<file path="src/rtl/noc_switch_pkg.sv">
// Shared definitions for the simple_mesh_xy switch: port indices,
// arbiter state encoding and the mux-select width helper.
package noc_switch_pkg;

    localparam int LOCAL = 0;
    localparam int N     = 1;
    localparam int E     = 2;
    localparam int S     = 3;
    localparam int W     = 4;

    typedef enum logic [0:0] {
        ARB_IDLE   = 1'b0,
        ARB_LOCKED = 1'b1
    } arb_state_e;

    function automatic int sel_w(input int n);
        return (n > 1) ? $clog2(n) : 1;
    endfunction

endpackage

</file>
<file path="src/rtl/rr_pick.sv">
// Combinational round-robin priority encoder.
// req: request vector; ptr: last winner (search starts at ptr+1);
// idx: chosen index; any: at least one request present.
module rr_pick
    import noc_switch_pkg::*;
#(
    parameter int  PORT_N = 5,
    localparam int SEL_W  = sel_w(PORT_N)
) (
    input  logic [PORT_N-1:0] req,
    input  logic [SEL_W-1:0]  ptr,
    output logic [SEL_W-1:0]  idx,
    output logic              any
);

    int j;

    // Scan ptr+1 .. ptr+PORT_N modulo PORT_N; the modulo keeps every
    // candidate index below PORT_N even when ptr sits at the top.
    always_comb begin
        idx = '0;
        any = 1'b0;
        j   = 0;
        for (int k = 1; k <= PORT_N; k++) begin
            j = (int'(ptr) + k) % PORT_N;
            if (!any && req[j]) begin
                any = 1'b1;
                idx = SEL_W'(j);
            end
        end
    end

endmodule

</file>
<file path="src/rtl/rr_packet_arbiter.sv">
// Round-robin wormhole arbiter for one switch output port.
// Ports: clk_i/rst_ni (sync, active-low); vld_i/head_i/tail_i per input;
// out_rdy_i from downstream; mux_in_sel_o, out_vld_o, rd_en_o, busy_o, err_o.
module rr_packet_arbiter
    import noc_switch_pkg::*;
#(
    parameter int  PORT_N = 5,
    localparam int SEL_W  = sel_w(PORT_N)
) (
    input  logic              clk_i,
    input  logic              rst_ni,
    input  logic [PORT_N-1:0] vld_i,
    input  logic [PORT_N-1:0] head_i,
    input  logic [PORT_N-1:0] tail_i,
    input  logic              out_rdy_i,
    output logic [SEL_W-1:0]  mux_in_sel_o,
    output logic              out_vld_o,
    output logic [PORT_N-1:0] rd_en_o,
    output logic              busy_o,
    output logic              err_o
);

    if (PORT_N < 3 || PORT_N > 5) begin : g_bad_port_n
        $error("rr_packet_arbiter: PORT_N must be 3, 4 or 5");
    end

    arb_state_e       state_q, state_d;
    logic [SEL_W-1:0] sel_q, sel_d;
    logic [SEL_W-1:0] ptr_q, ptr_d;
    logic             first_q, first_d;
    logic             err_q, err_d;
    logic             xfer;
    logic [SEL_W-1:0] pick_idx;
    logic             pick_any;

    rr_pick #(
        .PORT_N (PORT_N)
    ) u_pick (
        .req (vld_i & head_i),
        .ptr (ptr_q),
        .idx (pick_idx),
        .any (pick_any)
    );

    always_ff @(posedge clk_i) begin
        if (!rst_ni) begin
            state_q <= ARB_IDLE;
            sel_q   <= '0;
            ptr_q   <= SEL_W'(PORT_N - 1);
            first_q <= 1'b0;
            err_q   <= 1'b0;
        end else begin
            state_q <= state_d;
            sel_q   <= sel_d;
            ptr_q   <= ptr_d;
            first_q <= first_d;
            err_q   <= err_d;
        end
    end

    always_comb begin
        state_d   = state_q;
        sel_d     = sel_q;
        ptr_d     = ptr_q;
        first_d   = first_q;
        err_d     = err_q;
        xfer      = 1'b0;
        out_vld_o = 1'b0;
        rd_en_o   = '0;
        unique case (state_q)
            ARB_IDLE: begin
                // A body flit at the front of an idle input is a broken packet.
                if (|(vld_i & ~head_i)) err_d = 1'b1;
                if (pick_any) begin
                    sel_d   = pick_idx;
                    first_d = 1'b1;
                    state_d = ARB_LOCKED;
                end
            end
            ARB_LOCKED: begin
                out_vld_o = vld_i[sel_q];
                xfer      = vld_i[sel_q] & out_rdy_i;
                if (xfer) begin
                    rd_en_o = PORT_N'(1) << sel_q;
                    first_d = 1'b0;
                    if (head_i[sel_q] && !first_q) err_d = 1'b1;
                    if (tail_i[sel_q]) begin
                        state_d = ARB_IDLE;
                        ptr_d   = sel_q;
                    end
                end
            end
            default: state_d = ARB_IDLE;
        endcase
    end

    assign mux_in_sel_o = sel_q;
    assign busy_o       = (state_q == ARB_LOCKED);
    assign err_o        = err_q;

endmodule
</file>
<file path="config.mk">
export PLATFORM = ihp-sg13g2
export DESIGN_NAME = rr_packet_arbiter
export DESIGN_NICKNAME = d
export VERILOG_FILES = /design/src/rtl/noc_switch_pkg.sv /design/src/rtl/rr_pick.sv /design/src/rtl/rr_packet_arbiter.sv
export SDC_FILE = /design/constraint.sdc
export NUM_CORES = 1
export LEC_CHECK = 0
export BUFFER_PORTS_ARGS = -buffer_cell sg13g2_buf_2
export CAP_MARGIN = 20
export CORE_MARGIN = 25
export CORE_UTILIZATION = 57
export CTS_CLUSTER_SIZE = 5
export DETAILED_ROUTE_END_ITERATION = 16
export GPL_ROUTABILITY_DRIVEN = 0
export HOLD_SLACK_MARGIN = 0.08
export PLACE_DENSITY = 0.8
export SLEW_MARGIN = 0
export SYNTH_ARGS = -nofsm -noshare
export SYNTH_HDL_FRONTEND = slang
export SYNTH_HIERARCHICAL = 1
export SYNTH_SLANG_ARGS = --single-unit
</file>
<file path="constraint.sdc">
create_clock -name clk_i -period 1.7 [get_ports clk_i]
set_input_delay 0.085 -clock clk_i [delete_from_list [all_inputs] [get_ports clk_i]]
set_output_delay 0.085 -clock clk_i [all_outputs]
set_load 0.01 [all_outputs]
</file>
==> results of run 1 <==
## worst max-delay path, stage by stage (launching register included)
cell,delay [ns]
dfrbpq_2,0.25
buf_1,0.14
nor2b_2,0.17
a21oi_1,0.07
a221oi_1,0.18
buf_1,0.15
nand4_1,0.14
nand4_1,0.07
a21o_1,0.12
mux2_1,0.09
and2_1,0.08
## flip-flops by register name (all words and copies together), names as in the netlist
name and cells:
err_o 1, first_q 1, busy_o 1, ptr_q 3, mux_in_sel_o 3
## through the flow
stage                     hold WS (ns)  setup slack (ns)
after floorplan                 0.1939            0.1740
after global placement          0.2995            0.1249
after detailed placement        0.3032           0.07103
after CTS                       0.1263           0.02785
after global routing            0.1242           0.01242
final                           0.1287            0.1081
## where the power goes
part / switching, W / internal [W]
combinational: 0.0000885 / 0.0000880
clock: 0.0000512 / 0.0000370
sequential: 0.0000127 / 0.000299
## per-layer routing
metal / vias up / GRT usage, %
Metal2: 634 / 16.09
Metal3: 99 / 9.212
Metal4: 0 / 0
Metal1: 716 / -
Metal5: - / 0
## cells in the final DEF (no fill, tap or decap), drive strengths merged, types with 3 or more instances in the layout
master	Yosys	routed
buf	8	49
and2	19	19
nand2	18	18
o21ai	17	17
a22oi	13	13
nor2b	13	13
inv	11	12
tiehi	1	9
dfrbpq	9	9
nor2	8	8
nand3	8	8
nand2b	8	8
a21o	6	6
a21oi	6	6
mux4	5	5
mux2	5	5
nor3	4	4
or2	3	3
a221oi	3	3
nand4	3	3
## path summary, 6_finish.rpt
| kind | to | depth (start not counted) | startpoint | slack (ns) |
|---|---|---|---|---|
| hold / removal | ptr_q[2] | 2 | rst_ni | 0.13 |
| setup / recovery | mux_in_sel_o[0] | 10 | ptr_q[0] | 0.11 |
| hold reg to reg | err_o | 2 | err_o | 0.36 |
| setup reg to reg | mux_in_sel_o[0] | 10 | ptr_q[0] | 0.11 |
## layout make-up
cell class | count | area [µm²] | share of cell area [%]
clock inverter | 1 | 5.443 | 0.2113
timing repair buffer | 46 | 395.5 | 15.35
tie | 9 | 65.32 | 2.535
sequential | 9 | 442.7 | 17.18
multi-input combinational | 144 | 1579 | 61.27
inverter | 11 | 61.69 | 2.394
clock buffer | 3 | 27.22 | 1.056
## logic make-up (layout without fill, tap and decap cells)
group	Yosys count	count (layout)
simple gates	89	89
flops	9	9
buf+inv	19	61
mux	10	10
other cells	1	9
compound gates	45	45
## timing repair
| item | in CTS | in global routing |
|---|---|---|
| setup buffers | 0 | 1 |
| hold endpoints to repair | 0 | 0 |
| gates resized for setup | 0 | 8 |
| endpoints found under the setup margin | 0 | 4 |
==> results by group, run 1 <==
Placed design
  • Final HPWL DP: 4435 µm
  • Port bufs: 28
  • DP Cell Count: 218
  • Placed cell area: 0.002517 mm²

Routing
  • Drc violations: 0
  • Avg WL per Cell: 24.57 µm
  • Post-route ant nets: 0
  • 1st-iter DRT viols: 129
  • Routed WL: 5479 µm
  • Vias per cell: 6.498
  • Metal4 WL: 429 µm
  • Top layer used by detailed routing: Metal4
  • Routed wl Metal3: 2308 µm
  • Metal2 wire length: 2741 µm
  • Pre-antenna DRT Iters: 4
  • DR vias: 1,449

Synth
  • Syn Std Cell Area: 0.002237 mm²
  • Most area-hungry cell type in the Yosys netlist: dfrbpq_1
  • Synth warnings: 4
  • Synth top area share: 19.71%
  • Number of synthesized register bits: 9
  • Ranking of synthesized cells by area: dfrbpq_1 20%, mux4_1 8.5%, and2_1 7.7%
  • Xor-xnor portion of the synthesized cell area: 0%
  • Most frequent cell after synthesis: and2_1
  • Seq/Total Area, Yosys: 19.71%
  • Gate Count Post-Synth: 173
  • Compound-cell area share of the yosys netlist: 21.23%
  • Predominant post-synthesis flop cell: dfrbpq_1
  • Synthesized area per cell: 12.93 µm²
  • Multiplexer share of the synthesized area: 12.74%
  • Top cells by count, synth: 19 x and2_1, 18 x nand2_1, 17 x o21ai_1
  • Simple-gate share of the synthesized area: 36.10%
  • Largest family of logic cells by synthesized area: simple AND/OR/NAND/NOR gates
  • Netlist cell types: 34

Power and ir drop
  • Leak: 86.20 nW
  • Worst vdd ir: 3464 µV
  • Tot Pwr: 0.0005765 W
  • Cell area power density: 223.8 mW/mm²

Global route
  • First-pass GRT wire length: 8618 µm
  • Gr ovfl total: 0
  • Largest net degree at the start of global routing: 9
  • Initial antenna violation count: 0
  • Vias in the first global route: 1,332
  • GRT Overall Usage: 6.119%

Finish
  • # diodes: 0
  • Final instance area: 0.002576 mm²
  • Area delta synth->final: 15.17%
  • Post-route insts no fill: 223
  • Fillcell total: 198
  • Nets: 242
  • Fraction of layout cells with a size suffix above 1: 22.42%
  • Fin util: 68.80%

Floorplan
  • Initial core utilization: 59.74%
  • Io pins: 29
  • Tap Count: 0
  • Die X: 112.7 µm
  • Die ar.: 0.01269 mm²
  • Core box area: 0.003745 mm²
  • Std cell rows: 16
  • Die height: 112.7 µm

STA
  • Final hold violation count: 0
  • Worst rel slew slack: 92.67%
  • Fin. max-slew vios: 0
  • Worst-Margin Slew: 0.1838 ns
  • Post-Route Setup TNS: 0 ns
  • Tmin final: 1.592 ns
  • Max-fanout violation count: 0
  • RSZ-0062 raised after global routing: false
  • F_max: 628.2 MHz
  • Setup violations, final: 0
  • Fin crit share: 93.64%
  • Setup Skew: 0.01282 ns

Hold path
  • Min-Delay Path Class: input pin to flop

Critical path
  • WP data arrival: 1.64 ns
  • Startpoint types: flop
  • Crit end category: flop
  • Critical path required time: 1.74 ns
  • Worst Path Max Fanout: 8
  • WS Path Type: flop to flop

Run status
  • Outcome: complete, no violations

Clock network
  • Clk sinks: 9
  • Root cell of the clock tree: buf_2
  • Cts hold-fix bufs: 0
  • Clk Latency, worst-skew pair: 0.17 ns
  • Total clock buffers created by CTS: 3
  • CTS tree: built
  • CTS max path bufs: 2
  • Clock transition at path regs: 0.07 ns
  • Htree depth: 1

Flow run
  • # Max-Cap Violations: 0
Power figures use the tool's default switching activity.
==> inputs of run 2 (changes only) <==
--- a/config.mk
+++ b/config.mk
@@ -13,7 +13,7 @@
 export DETAILED_ROUTE_END_ITERATION = 16
 export GPL_ROUTABILITY_DRIVEN = 0
 export HOLD_SLACK_MARGIN = 0.08
-export PLACE_DENSITY = 0.8
+export PLACE_DENSITY = 0.81
 export SLEW_MARGIN = 0
 export SYNTH_ARGS = -nofsm -noshare
 export SYNTH_HDL_FRONTEND = slang
==> constraint.sdc (replaced) <==
create_clock -name clk_i -period 1.7 [get_ports clk_i]
set_input_delay 0.085 -clock clk_i [delete_from_list [all_inputs] [get_ports clk_i]]
set_output_delay 0.085 -clock clk_i [all_outputs]
set_load 0.1 [all_outputs]
==> results by group, run 2 (synthesized netlist as in run 1, its figures left out) <==
STA
  • Fin crit share: 95.10%
  • Tmin final: 1.617 ns
  • Fin. max-slew vios: 0
  • Max-fanout violation count: 0
  • F_max: 618.5 MHz
  • Final hold violation count: 0
  • Setup Skew: 0.01498 ns
  • Worst-Margin Slew: 0.2248 ns
  • Worst rel slew slack: 91.03%
  • Setup violations, final: 0

Critical path
  • WS Path Type: flop to flop
  • Critical path required time: 1.75 ns
  • Crit end category: flop
  • Most Frequent Cell on Critical Path: o21ai_1
  • Startpoint types: flop
  • Critical Path Max Stage Delay: 0.24 ns
  • Worst Path Max Fanout: 7
  • Worst path cell trace: buf_1, mux2_1, mux4_1, o21ai_1, and3_1, nand2_1, or2_1, nor2b_2, buf_2, o21ai_1, and2_1
  • Slowest cell on crit path: dfrbpq_2
  • WP data arrival: 1.67 ns

Floorplan
  • Io pins: 29
  • Die X: 112.7 µm
  • Std cell rows: 16
  • Core box area: 0.003745 mm²
  • Initial core utilization: 59.74%
  • Tap Count: 0
  • Die ar.: 0.01269 mm²
  • Die height: 112.7 µm

Clock network
  • CTS max path bufs: 2
  • Clock transition at path regs: 0.07 ns
  • Htree depth: 1
  • Cts hold-fix bufs: 0
  • Total clock buffers created by CTS: 3
  • Clk Latency, worst-skew pair: 0.17 ns
  • CTS tree: built
  • Clk sinks: 9
  • Root cell of the clock tree: buf_2

Global route
  • Initial antenna violation count: 0
  • Most Crowded Layer GR: Metal2
  • GRT Overall Usage: 6.235%
  • Gr ovfl total: 0
  • Grt Metal2 use: 16.74%
  • Metal3 GRT Util: 9.010%
  • Metal4 usage: 0.1518%
  • Vias in the first global route: 1,404
  • First-pass GRT wire length: 8827 µm
  • Largest net degree at the start of global routing: 9

Routing
  • Routed WL: 5635 µm
  • DR vias: 1,493
  • 1st-iter DRT viols: 183
  • Post-route ant nets: 0
  • Pre-antenna DRT Iters: 4
  • Drc violations: 0
  • Vias per cell: 6.380
  • Avg WL per Cell: 24.08 µm

Finish
  • Fraction of layout cells with a size suffix above 1: 23.50%
  • Area delta synth->final: 19.71%
  • # diodes: 0
  • Final instance area: 0.002678 mm²
  • Nets: 253
  • Post-route insts no fill: 234
  • Commonest non-fill, non-tap cell in the layout: buf_2
  • Most frequent cells in the layout: 38 x buf_2, 22 x buf_1, 18 x and2_1, 18 x nand2_1, 17 x o21ai_1

Placed design
  • Port bufs: 28
  • Final HPWL DP: 4639 µm
  • Placed cell area: 0.002555 mm²
  • DP Cell Count: 221

Run status
  • Outcome: complete, no violations

Power and ir drop
  • Leak: 80.34 nW
  • Cell area power density: 238.3 mW/mm²
  • Worst vdd ir: 2559 µV

Flow run
  • # Max-Cap Violations: 0

Hold path
  • Min-Delay Path Class: input pin to flop
==> run 2: cell count changes in the layout (fill, tap and decap cells not counted), sizes merged <==
cell / delta
buf: +11
==> run 2: what timing repair did <==
| action | in CTS | in global routing |
|---|---|---|
| setup buffers | 0 | 10 |
| pin swaps | 0 | 7 |
| hold endpoints to repair | 0 | 0 |
| setup endpoints to repair | 3 | 4 |
| gates resized for setup | 1 | 10 |
==> run 2: per-stage QoR <==
step	setup TNS, ns	power (W)	utilization [%]	hold slack [ns]	setup slack [ns]
after global placement	0	0.0005333	68.22	0.2961	0.1033
after detailed placement	0	0.0005403	68.22	0.2868	0.002942
after floorplan	-0.1992	0.0004890	-	0.1939	-0.1992
after global routing	-0.008357	0.0006644	71.51	0.1006	-0.008357
final	0	0.0006381	71.51	0.1069	0.08330
after CTS	0	0.0006271	69.14	0.1049	0.02145
==> run 2: layout make-up <==
class                           instances  area (µm²)
Inverter                               11       61.69
Clock buffer                            3       27.22
Clock inverter                          1       5.443
Tie cell                                9       65.32
Fill cell                             194        1067
Timing Repair Buffer                   57       477.2
Sequential cell                         9       444.5
Multi-Input combinational cell        144        1597
==> run 2: metal layers <==
metal   wire length (µm)  vias up  share of wire [%]
Metal2              2967      679                 53
Metal5                 2        -              0.035
Metal3              2361       74                 42
Metal1                 -      738                  -
Metal4               303        2                5.4
==> run 2: power breakdown <==
group	switching (W)	total (W)	internal, W
sequential	0.0000129	0.000312	0.000299
combinational	0.000141	0.000234	0.0000926
clock	0.0000546	0.0000917	0.0000371
==> run 2: final timing paths <==
path	start	endpoint	slack [ns]	depth (start not counted)
min	rst_ni	ptr_q[2]	0.11	2
max reg2reg	ptr_q[0]	mux_in_sel_o[2]	0.08	11
min reg2reg	first_q	first_q	0.33	2
max	ptr_q[0]	mux_in_sel_o[2]	0.08	11
==> run 2: critical path: cells and delay by family (launching register included) <==
family,cells,cell delay (ns)
simple gates,5,0.55
mux,2,0.36
flops,1,0.24
buf+inv,2,0.18
compound gates,2,0.15
==> inputs of run 3 (changes only) <==
--- a/config.mk
+++ b/config.mk
@@ -13,6 +13,7 @@
 export DETAILED_ROUTE_END_ITERATION = 16
 export GPL_ROUTABILITY_DRIVEN = 0
 export HOLD_SLACK_MARGIN = 0.08
+export MAX_ROUTING_LAYER = Metal4
 export PLACE_DENSITY = 0.81
 export SLEW_MARGIN = 0
 export SYNTH_ARGS = -nofsm -noshare
==> results by group, run 3 (synthesized netlist as in run 1, its figures left out) <==
Power and ir drop
  • Psw: 0.0002075 W
  • Cell area power density: 237.7 mW/mm²
  • Tot Pwr: 0.0006367 W
  • Switching Share: 32.59%
  • Combinational Power Share: 36.8%
  • Sequential share of power: 49.0%
  • Clock share of power: 14.2%
  • Int Pwr: 0.0004291 W
  • Leak: 80.34 nW
  • Worst vdd ir: 2535 µV

Critical path
  • Worst Path Max Fanout: 7
  • WS Path Type: flop to flop
  • Crit end category: flop
  • WP data arrival: 1.66 ns
  • Critical path required time: 1.75 ns
  • Startpoint types: flop

STA
  • Worst-Margin Slew: 0.2250 ns
  • Fin. max-slew vios: 0
  • Max-fanout violation count: 0
  • Setup violations, final: 0
  • Final hold violation count: 0
  • F_max: 622.3 MHz
  • Worst rel slew slack: 91.03%
  • Setup Skew: 0.01377 ns
  • Tmin final: 1.607 ns
  • Fin crit share: 94.53%

Clock network
  • Cts hold-fix bufs: 0
  • CTS max path bufs: 2
  • CTS tree: built
  • Clk Latency, worst-skew pair: 0.17 ns
  • Htree depth: 1
  • Clk sinks: 9
  • Total clock buffers created by CTS: 3
  • Root cell of the clock tree: buf_2
  • Clock transition at path regs: 0.07 ns

Routing
  • DR vias: 1,500
  • Drc violations: 0
  • 1st-iter DRT viols: 140
  • Vias per cell: 6.410
  • Routed wl Metal3: 2386 µm
  • Pre-antenna DRT Iters: 4
  • Metal4 WL: 320 µm
  • Post-route ant nets: 0
  • Avg WL per Cell: 24.05 µm
  • Routed WL: 5627 µm
  • Metal2 wire length: 2920 µm
  • Top layer used by detailed routing: Metal4

Global route
  • Largest net degree at the start of global routing: 9
  • Gr ovfl total: 0
  • Initial antenna violation count: 0
  • GRT Overall Usage: 8.657%
  • Vias in the first global route: 1,410
  • First-pass GRT wire length: 8827 µm

Floorplan
  • Die height: 112.7 µm
  • Io pins: 29
  • Tap Count: 0
  • Die X: 112.7 µm
  • Initial core utilization: 59.74%
  • Die ar.: 0.01269 mm²
  • Core box area: 0.003745 mm²
  • Std cell rows: 16

Flow run
  • # Max-Cap Violations: 0

Hold path
  • Min-Delay Path Class: input pin to flop

Finish
  • Area delta synth->final: 19.71%
  • Most frequent cells in the layout: 38 x buf_2, 22 x buf_1, 18 x and2_1, 18 x nand2_1, 17 x o21ai_1
  • Commonest non-fill, non-tap cell in the layout: buf_2
  • # diodes: 0
  • Nets: 253
  • Fin util: 71.51%
  • Fraction of layout cells with a size suffix above 1: 23.50%

Placed design
  • Final HPWL DP: 4639 µm
  • Port bufs: 28

Run status
  • Outcome: complete, no violations
[run 3: final cells by class]
type | instances | area [µm²]
multi-input cells | 144 | 1597
fillers | 194 | 1067
repair buffers | 57 | 477.2
flip-flops and latches | 9 | 444.5
tie cells | 9 | 65.32
inverters | 11 | 61.69
clock buffers | 3 | 27.22
clock inverters | 1 | 5.443
[run 3: worst max-delay path, cell delays in order, from the launching register on]
cell,delay [ns]
dfrbpq_2,0.24
buf_1,0.09
mux2_1,0.18
a22oi_1,0.10
and2_2,0.14
and3_1,0.14
nand2_1,0.07
or2_1,0.13
nor2b_2,0.10
buf_2,0.09
o21ai_1,0.09
and2_1,0.10
[run 3: repair_timing]
| action | CTS | global route |
|---|---|---|
| resized for setup | 1 | 10 |
| setup buffers | 0 | 10 |
| pin swaps | 0 | 7 |
| endpoints found under the setup margin | 3 | 4 |
[run 3: stage by stage]
step / cells / setup slack, ns / setup TNS (ns) / instance area, µm² / hold WS (ns)
2_1_floorplan: 181 / -0.1992 / -0.1992 / 2313 / 0.1939
3_3_place_gp: 221 / 0.1033 / 0 / 2555 / 0.2961
3_5_place_dp: 221 / 0.002942 / 0 / 2555 / 0.2868
4_1_cts: 225 / 0.02145 / 0 / 2589 / 0.1049
5_1_grt: 234 / -0.008332 / -0.008332 / 2678 / 0.1006
6_report: 234 / 0.09298 / 0 / 2678 / 0.1094
[run 3: layer usage]
metal	up-vias	GRT usage, %
Metal3	76	9.010
Metal4	0	0.1518
Metal5	-	-
Metal2	685	16.70
Metal1	739	-
[run 3: power groups by stage]
| stage | clock [W] | combinational, W | sequential (W) |
|---|---|---|---|
| detailed placement | 0 | 0.000224 | 0.000316 |
| global placement | 0 | 0.000218 | 0.000316 |
| floorplan | 0 | 0.000145 | 0.000344 |
| global route | 0.000100 | 0.000251 | 0.000313 |
| CTS | 0.0000910 | 0.000225 | 0.000311 |
| finish | 0.0000903 | 0.000234 | 0.000312 |
[run 3: worst paths after layout]
| kind | startpoint | to | slack (ns) | cells after the start |
|---|---|---|---|---|
| min | rst_ni | ptr_q[2] | 0.11 | 2 |
| max reg2reg | ptr_q[0] | mux_in_sel_o[2] | 0.09 | 11 |
| min reg2reg | first_q | first_q | 0.33 | 2 |
| max | ptr_q[0] | mux_in_sel_o[2] | 0.09 | 11 |
